--- config.mk ---
export PLATFORM = asap7
export DESIGN_NAME = oam_dma
export DESIGN_NICKNAME = d
export VERILOG_FILES = /design/src/rtl/oam_dma.sv
export SDC_FILE = /design/constraint.sdc
export NUM_CORES = 1
export LEC_CHECK = 0
export ABC_AREA = 1
export BUFFER_PORTS_ARGS = -buffer_cell BUFx4_ASAP7_75t_R
export CORE_UTILIZATION = 52
export CORNER = BC
export CTS_BUF_LIST = BUFx8_ASAP7_75t_R
export DETAILED_ROUTE_END_ITERATION = 16
export PLACE_DENSITY = 0.81
export SLEW_MARGIN = 0
export SYNTH_ARGS = -nofsm -noshare
export SYNTH_HDL_FRONTEND = slang
export SYNTH_SLANG_ARGS = --single-unit
--- constraint.sdc ---
# times in ps, capacitances in fF
create_clock -name clk -period 175 [get_ports clk]
set_clock_uncertainty 5 [all_clocks]
set_input_delay 8.75 -clock clk [delete_from_list [all_inputs] [get_ports clk]]
set_output_delay 8.75 -clock clk [all_outputs]
set_load 10 [all_outputs]
--- src/rtl/oam_dma.sv ---
// OAM DMA initiator: copies BYTES bytes from {src,8'h00} into OAM, one byte per
// CYCLES_PER_BYTE clocks, after a START_DELAY lead-in. All outputs registered.
module oam_dma #(
  parameter int BYTES           = 160,
  parameter int CYCLES_PER_BYTE = 4,
  parameter int START_DELAY     = 4
) (
  input  logic        clk,
  input  logic        reset,
  input  logic        reg_we,
  input  logic [7:0]  reg_wdata,
  output logic [7:0]  reg_rdata,
  output logic        busy,
  output logic        mem_en,
  output logic [15:0] mem_addr,
  input  logic [7:0]  mem_rdata,
  output logic        oam_we,
  output logic [7:0]  oam_addr,
  output logic [7:0]  oam_wdata
);

  // state  | meaning
  // IDLE   | no transfer, busy low
  // START  | lead-in after register write, cnt counts down to first slot
  // ACTIVE | byte slots; phase 0 read, phase 1 capture, phase 2 OAM write

  localparam int IW = (BYTES > 1) ? $clog2(BYTES) : 1;
  localparam int PW = $clog2(CYCLES_PER_BYTE);
  localparam int SW = $clog2(START_DELAY + 1);

  localparam logic [IW-1:0] LAST_IDX  = IW'(BYTES - 1);
  localparam logic [PW-1:0] LAST_PH   = PW'(CYCLES_PER_BYTE - 1);
  localparam logic [PW-1:0] CAP_PH    = PW'(1);
  localparam logic [SW-1:0] START_CNT = SW'(START_DELAY - 1);

  typedef enum logic [1:0] {IDLE, START, ACTIVE} state_t;

  state_t          state;
  logic [7:0]      eff;
  logic [IW-1:0]   idx;
  logic [PW-1:0]   phase;
  logic [SW-1:0]   cnt;
  logic [IW-1:0]   idx_next;

  assign idx_next = idx + 1'b1;

  always_ff @(posedge clk) begin
    if (reset) begin
      state     <= IDLE;
      eff       <= 8'h00;
      idx       <= '0;
      phase     <= '0;
      cnt       <= '0;
      reg_rdata <= 8'h00;
      busy      <= 1'b0;
      mem_en    <= 1'b0;
      mem_addr  <= 16'h0000;
      oam_we    <= 1'b0;
      oam_addr  <= 8'h00;
      oam_wdata <= 8'h00;
    end else begin
      mem_en <= 1'b0;
      oam_we <= 1'b0;
      // A register write always (re)starts, aborting whatever slot is in flight.
      if (reg_we) begin
        reg_rdata <= reg_wdata;
        eff       <= (reg_wdata >= 8'hE0) ? reg_wdata - 8'h20 : reg_wdata;
        state     <= START;
        busy      <= 1'b1;
        idx       <= '0;
        phase     <= '0;
        cnt       <= START_CNT;
      end else begin
        case (state)
          IDLE: ;
          START: begin
            if (cnt == '0) begin
              state    <= ACTIVE;
              phase    <= '0;
              mem_en   <= 1'b1;
              mem_addr <= {eff, 8'h00};
            end else begin
              cnt <= cnt - 1'b1;
            end
          end
          ACTIVE: begin
            // Read data is valid only in phase 1; it lands directly in the write-data reg.
            if (phase == CAP_PH) begin
              oam_we    <= 1'b1;
              oam_addr  <= 8'(idx);
              oam_wdata <= mem_rdata;
            end
            if (phase == LAST_PH) begin
              if (idx == LAST_IDX) begin
                state <= IDLE;
                busy  <= 1'b0;
              end else begin
                idx      <= idx_next;
                phase    <= '0;
                mem_en   <= 1'b1;
                mem_addr <= {eff, 8'h00} + 16'(idx_next);
              end
            end else begin
              phase <= phase + 1'b1;
            end
          end
          default: state <= IDLE;
        endcase
      end
    end
  end

endmodule

* Word level (Yosys, flattened, before mapping)
Index checks and enable logic that the tools add are counted.
Widths: inputs -> output; s select.
** Storage, ports and cells
- Input port bits :: 19
- Bits in read-only memories :: 0
- Register bits after elaboration :: 66
- RAM bits :: 0
- Bits in latches :: 0
- Memories :: 0
** Operators by class
- Shifts and indexed selects :: 0
- Div/mod/pow operators :: 0
- Multiply operators :: 0
- Bitwise gates (word level) :: 5
- $add $sub $neg :: 5
- Eq/ne operators :: 15
- $lt $le $gt $ge :: 1
- Reduce and logical (&&, ||, !) cells :: 18
- Muxes and demuxes :: 26
** Operator list (count)
- $mux 16 :: 3
- $pmux 16 s2 :: 1
- $mux 2 :: 9
- $add 16x8->16 :: 1
- $ne 2x2->1 const B :: 6
- $ne 3x3->1 const B :: 4
- $reduce_and 3->1 :: 4
- $reduce_bool 2->1 :: 5
- $mux 1 :: 9
- $add 8x1->8 const B :: 1
- $eq 8x8->1 const B :: 1
- $ge 8x8->1 const B :: 1
- $mux 8 :: 1
- $reduce_and 4->1 :: 2
- $sub 8x6->8 const B :: 1
- $pmux 2 s3 :: 1
- $not 1->1 :: 5
- $reduce_and 5->1 :: 1
- $eq 2x1->1 const B :: 2
- $eq 2x2->1 const B :: 2
- $pmux 2 s2 :: 1
- $reduce_and 2->1 :: 2
- $logic_not 3->1 :: 1
- $reduce_or 3->1 :: 1
- other kinds (5) :: 5

* Logic depth before layout (Yosys ltp)
Gate-level depths: netlist (run 1).
- Depth after elaboration :: 5
- Gate-level depth with buffers :: 10

* Worst setup path after synthesis (run 1)
No wires, ideal clock.
- Kind :: flip-flop to flip-flop
- Start :: reg idx[0]
- End :: reg mem_addr[10]
- Path buffers :: 1
- Path slack :: -17.9 ps
- Required time :: 158.4 ps
- Stages on the path, launching flop included :: 9
- Data arrival time :: 176.3 ps
- Cells stage by stage :: DFFHQNx1 NOR2x2 NAND2x2 NOR2x2 NAND2x2 NAND2x2 BUFx12f OAI21x1 AOI21x1
** Between the ends
- Word-level cells in the longest chain between the ends :: 5
** RTL lines
- start, declared :: RTL line 40 : logic [IW-1:0] idx;
- start signal, assigned :: RTL line 98 : idx <= idx_next;
- $add 8x1->8 :: RTL line 45 : assign idx_next = idx + 1'b1;
- $add 16x8->16 :: RTL line 101 : mem_addr <= {eff, 8'h00} + 16'(idx_next);
- $mux 16 :: RTL line 94 : if (idx == LAST_IDX) begin
- $mux 16 :: RTL line 93 : if (phase == LAST_PH) begin
- $pmux 16 s2 :: RTL line 74 : case (state)
- end signal, assigned :: RTL line 81 : mem_addr <= {eff, 8'h00};
- end signal, assigned :: RTL line 101
- end, declared :: RTL line 15 : output logic [15:0] mem_addr,
Several ways; a longest one is shown, not always the timed one. The select of a mux whose other input is x is not followed.
A chain may end at the register's enable or synchronous reset.

* Final worst setup path (run 1)
- Start :: reg state[0]
- End :: reg mem_addr[3]
** Between the ends
- Word-level cells in the longest chain between the ends :: 3
** RTL lines
- start, declared :: RTL line 38 : state_t state;
- start signal, assigned :: RTL line 49 : state <= IDLE;
- start signal, assigned :: RTL line 68 : state <= START;
- start signal, assigned :: RTL line 78 : state <= ACTIVE;
- $eq 2x2->1 / $eq 2x1->1 (equally long branches) :: RTL line 74
- $ne 2x2->1 (no line) / $reduce_bool 2->1 (equally long branches)
- $reduce_and 5->1 (no line)
Several ways; a longest one is shown, not always the timed one.

==> flow_summary.ini, run 1 <==
[power_and_ir_drop]
p_clk_frac = 0.408
seq_power_share = 0.448
switching_power_uw = 292.0
ir_drop_v = 0.006890
p_int_uw = 885.9
combPwrFrac = 0.144
p_leak_nw = 39.20
p_per_area_nw_per_um2 = 20810
power.share.switching = 0.2479

[layout]
nFillCells = 370
final_common_cell = INVx1
final_cell_mix = INVx1 (66), BUFx4 (61), DFFHQNx1 (56)
drive_gt1_frac = 0.4457
fin_util = 0.7352
nNetsFinal = 456
syn_to_final_growth_pct = 35.03
antenna_cells = 0

[logic_synthesis]
synth-seq-cells = 59
synth-compound-area-share = 0.2306
synthCells = 319
synth_top_area_share = 0.4104
syn-num-nets = 338
synth_top_cell_by_area = DFFHQNx1
avgSynthCellArea_um2 = 0.1314
yosys_warnings = 1
synth_area_leaders = DFFHQNx1 (41%), NAND2x1 (7.7%), INVx1 (6.7%)
ys_seq_area_frac = 0.4104
synth_comb_area_leader = compound AO/OA/AOI/OAI gates
yosys.area_share.adder = 0
synthSimpleGateAreaFrac = 0.2118
ys_types = 28
netlist_area_um2 = 41.92
yosys.area_share.xor_xnor = 0.02296

[worst_setup_path]
critPathMostFrequentCell = NAND2x2
cp_slowest_cell = DFFHQNx2
crit_arrival_ps = 199
crit_buf_inv = 2
critPathLaunchType = flip-flop
timing.critical_path.to_type = flip-flop
path_depth = 8
cp_top_family = simple AND/OR/NAND/NOR gates
path_cells = NAND2x2 > NOR2x1 > INVx2 > NAND2x2 > BUFx6f > NOR3x2 > NAND2x1 > AOI21x1
worstRegToRegCells = 8
cpPeakStageDelay_ps = 53
crit_fanout = 8
ff2ff_setup_slack_ps = -3
cp.required_ps = 196
critPathKind = flip-flop to flip-flop

[routing]
drt-initial-drc-count = 41
drtPass1Iterations = 2
wl_m4_um = 48
m2Wirelength_um = 281
m3_length_um = 400
drt-total-wl_um = 771
routed.top_layer = M5
postRouteAntennaNets = 0
viasPerCell = 5.875
remaining_drc_errors = 0
wl_per_cell_um = 1.524
via_count = 2973

[place]
gp_congestion = 0.5275
portBuffers = 61
post-place-ws_ps = -1.722
hpwl_um = 565.9

[die]
rows = 32
start_util = 0.5445
ios = 62
die-area_um2 = 120.5
die_h_um = 10.98
die_w_um = 10.98
core_area_um2 = 76.98

[global_route]
grt_pass1_vias = 3025
grt_overflow = 0
grt_max_degree = 20
grt_pass1_wl_um = 1250
gr-usage-all-layers = 0.07987

[clocking]
cts_buffers = 9
h-tree-depth = 3
clk_path_buf_depth = 2
cts_tree = built
clock-root-buffer = BUFx8
clkLatencyLatePin_ps = 40
clkSinkCount = 59
clkTransAtPathRegs_ps = 12

[worst_hold_path]
whs_path_depth = 3
hold_path.class = input pin to flip-flop

[timing]
tightestPinTransition_ps = 74.62
finalSetupViolations = 16
drv_slew = 0
fin_crit_ps = 178.3
rsz0062_at_grt = yes
setup_ws_ps = -3.293
hold_ws_ps = 0.2320
max_freq_mhz = 5609
hold_viol_final = 0
tns_ps = -33.45
max_slew_margin = 0.7668
timing.final.crit_share = 1.019

[outcome]
status = finished, violations left
violations = setup timing

[flow_run]
maxCapViolations = 0
[cell families after synthesis]
group | Yosys count
and+or+nand+nor | 84
xor gates and xnor gates | 6
buffers and inverters | 87
DFF | 59
AOI/OAI and AO/OA | 83
[registers in the layout, summed over array words and instances, names as in the netlist]
signal	cells
idx	8
phase	2
reg_rdata	8
oam_we	1
eff	1
mem_en	1
mem_addr	16
state	2
oam_wdata	8
cnt	3
busy	1
oam_addr	8
[power by group through the flow]
| stage | Sequential [mW] | Clock, mW | Combinational, mW |
|---|---|---|---|
| 6_report | 0.528 | 0.481 | 0.169 |
| 2_1_floorplan | 0.542 | 0 | 0.112 |
| 4_1_cts | 0.528 | 0.484 | 0.165 |
| 3_3_place_gp | 0.542 | 0 | 0.150 |
| 3_5_place_dp | 0.542 | 0 | 0.151 |
| 5_1_grt | 0.528 | 0.497 | 0.175 |
[tightest hold or removal path, stage by stage]
cell    delay [ps]
BUFx2           10
BUFx4           19
OA21x2          17
[final cells by class]
class / instances / area, um^2 / area share
Multi-Input combinational cell: 173 / 19.87 / 0.3511
Sequential cell: 59 / 17.25 / 0.3047
Timing Repair Buffer: 125 / 12.25 / 0.2164
Inverter: 68 / 3.120 / 0.05513
Clock buffer: 11 / 1.925 / 0.03400
Tap cell: 64 / 1.866 / 0.03297
Clock inverter: 5 / 0.2479 / 0.004379
Timing Repair inverter: 1 / 0.07290 / 0.001288
[synthesized netlist by cell type]
master and instances:
AND2x2 5, AND3x1 2, AO21x1 5, AO22x1 8
AO32x1 1, AOI211x1 2, AOI21x1 20, BUFx12f 2
BUFx16f 1, BUFx2 13, BUFx3 2, BUFx6f 1
DFFHQNx1 59, INVx1 64, INVx2 2, INVx4 2
NAND2x1 37, NAND2x2 5, NAND3x1 10, NOR2x1 18
NOR2x2 4, NOR3x1 1, NOR3x2 1, OA211x2 18
OA21x2 7, OAI21x1 22, OR3x1 1, XOR2x2 6
[per-stage QoR]
step | power (mW) | cell area, um^2 | cells
after detailed placement | 0.6934 | 51.67 | 461
after global placement | 0.6922 | 51.67 | 461
after global routing | 1.201 | 56.60 | 506
after CTS | 1.177 | 55.75 | 502
final | 1.178 | 56.60 | 506
after floorplan | 0.6541 | 42.17 | 319
[routing by layer]
metal  global-route usage  vias to the layer above
M4                0.02643                       57
M5                0.04012                        0
M6                      0                        0
M1                      -                     1235
M2                 0.1520                     1548
M3                 0.1705                      133
M7                      0                        -
[final timing paths]
check,to,start
setup / recovery,mem_addr[3],state[0]
hold reg to reg,mem_addr[5],mem_addr[5]
setup reg to reg,mem_addr[3],state[0]
hold / removal,state[0],reg_we
[repair_timing]
| item | CTS | global route |
|---|---|---|
| setup buffers | 0 | 3 |
| pin swaps | 12 | 9 |
| endpoints found under the hold margin | 19 | 0 |
| hold buffers | 25 | 0 |
| gates cloned | 0 | 1 |
| gates resized for setup | 3 | 8 |
| setup endpoints to repair | 10 | 19 |
Note: power is estimated with default switching activity, not from simulation.
==> inputs of run 2 (changes only) <==
Settings changed: ABC_AREA 1 to unset, CORE_UTILIZATION 52 to 51, PLACE_DENSITY 0.81 to 0.8, SKIP_CTS_REPAIR_TIMING set to 1.
==> run 2 against run 1 <==
  * The run still ends with setup timing unresolved
  * Total power shrank 2.8%
  * Clock-buffer cell count fell by 1
  * Worst hold slack improved by 1.5 ps
  * Core utilization is 4.2 points lower
  * Sequential power increased by 1%
  * Critical endpoint is now mem_addr[5]
  * Largest power group unchanged
==> flow_summary.ini, run 2 <==
[logic_synthesis]
synth_top_area_share = 0.4410
synth-seq-cells = 59
synthCells = 299
ys_async_sr_fraction = 0
netlist_area_um2 = 39.02
ys_types = 32
synth_top_cell_by_area = DFFHQNx1
yosysMostFrequentCell = INVx1
ys_seq_area_frac = 0.4410
syn-num-nets = 318
synth_commonest_cells = INVx1 (61), DFFHQNx1 (59), NAND2x1 (31)
synth_top_flop_cell = DFFHQNx1
yosys_warnings = 1
synth_area_leaders = DFFHQNx1 (44%), OA211x2 (9.0%), NAND2x1 (7.0%)
avgSynthCellArea_um2 = 0.1305

[layout]
nFillCells = 396
fin_cells = 470
largest_reg_flops = 16
antenna_cells = 0
nNetsFinal = 420
syn_to_final_growth_pct = 33.37
drive_gt1_frac = 0.4803
final_cell_mix = INVx1 (61), BUFx4 (61), DFFHQNx1 (57)
largest-register = mem_addr

[timing]
max_slew_margin = 0.8141
hold_ws_ps = 1.728
hold_viol_final = 0
finalSetupViolations = 1
timing.final.crit_share = 1.006
drv_slew = 0
setup_ws_ps = -1.120
fin_crit_ps = 176.1
rsz0062_at_grt = yes
tightestPinTransition_ps = 59.49
max_freq_mhz = 5678

[worst_setup_path]
critPathLaunchType = flip-flop
ff2ff_setup_slack_ps = -1
worstRegToRegCells = 4
timing.critical_path.to_type = flip-flop
rr_endpoint = mem_addr[5]
r2r_start = idx[1]
path_cells = OR4x2 > OR3x2 > AOI211x1 > AO32x1
cpPeakStageDelay_ps = 42
crit_fanout = 8
startpoint = idx[1]
cp_slowest_cell = DFFHQNx2
critPathKind = flip-flop to flip-flop
cp.required_ps = 201
crit_end = mem_addr[5]
crit_arrival_ps = 202

[die]
ios = 62
die_h_um = 10.75
die-area_um2 = 115.5
die_w_um = 10.75
core_area_um2 = 75.12
rows = 32
start_util = 0.5194

[global_route]
grt_overflow = 0
grt_pass1_vias = 2721
grt_pass1_wl_um = 1168
gr-usage-all-layers = 0.07920
grt_max_degree = 22

[routing]
remaining_drc_errors = 0
drt-initial-drc-count = 59
m3_length_um = 347
wl_m4_um = 73
m2Wirelength_um = 285
viasPerCell = 6.285
wl_per_cell_um = 1.591
via_count = 2954
postRouteAntennaNets = 0
drt-total-wl_um = 748
drtPass1Iterations = 4

[place]
hpwl_um = 532.3
gp_congestion = 0.5121
dp_cells = 431
post-place-ws_ps = -10.02
portBuffers = 61

[outcome]
status = finished, violations left
violations = setup timing

[power_and_ir_drop]
ir_drop_v = 0.006981
p_total_mw = 1.145
p_leak_nw = 35.44
p_per_area_nw_per_um2 = 22000

[clocking]
clkSinkCount = 59
clkLatencyLatePin_ps = 39
clkTransAtPathRegs_ps = 11
h-tree-depth = 3
cts_buffers = 9
cts_tree = built
clock-root-buffer = BUFx8
clk_path_buf_depth = 2

[worst_hold_path]
hold_path.class = input pin to flip-flop

[flow_run]
maxCapViolations = 0
run 2: worst min-delay path by stage:
stage            startpoint            to  slack, ps  cells after the start
6_report       mem_rdata[1]  oam_wdata[1]          2                      3
5_1_grt        reg_wdata[3]  reg_rdata[3]        0.9                      3
4_1_cts               reset        cnt[1]        -16                      2
3_5_place_dp          reset      state[0]         25                      2
3_3_place_gp          reset      state[0]         25                      2
2_1_floorplan        reg_we          busy          9                      1
run 2: cell families (layout without fill, tap and decap cells):
kind of cell	Yosys count	in the layout	share of synthesized area
buffers and inverters	84	190	0.1158
AOI/OAI and AO/OA	69	69	0.2276
DFF	59	59	0.4410
and+or+nand+nor	82	83	0.1951
xor gates and xnor gates	5	5	0.02055
run 2: worst max-delay path: cells and delay by family, from the launching register on:
kind | cells | cell delay, ps
AO/OA/AOI/OAI | 2 | 57
flip-flops | 1 | 42
AND/OR/NAND/NOR | 2 | 62
run 2: through the flow:
stage / utilization / instance area (um^2) / TNS (ps)
6_report: 0.6927 / 52.04 / -1.120
5_1_grt: 0.6927 / 52.04 / -9.784
4_1_cts: 0.6696 / 50.30 / -118.4
3_5_place_dp: 0.6413 / 48.17 / -140.6
3_3_place_gp: 0.6413 / 48.17 / -101.1
2_1_floorplan: - / 39.22 / -311.8
run 2: metal layers:
layer	vias to the layer above	GRT usage	share of wire
M7	-	0	0
M6	0	0	0
M5	2	0.03578	0.053
M4	45	0.03407	0.098
M3	161	0.1510	0.46
M2	1546	0.1689	0.38
M1	1200	-	-
run 2: area by class of cell:
type                            instances  area, um^2  area share
Sequential cell                        59       17.23      0.3312
Multi-Input combinational cell        157       17.39      0.3343
Inverter                               61       2.697     0.05184
Tap cell                               64       1.866     0.03586
Clock inverter                          6      0.3791    0.007285
Timing Repair Buffer                  113       10.72      0.2059
Clock buffer                           10       1.750     0.03362
run 2: where the power goes:
group	internal [mW]	switching [mW]
combinational	0.0665	0.0756
sequential	0.524	0.0101
clock	0.270	0.199
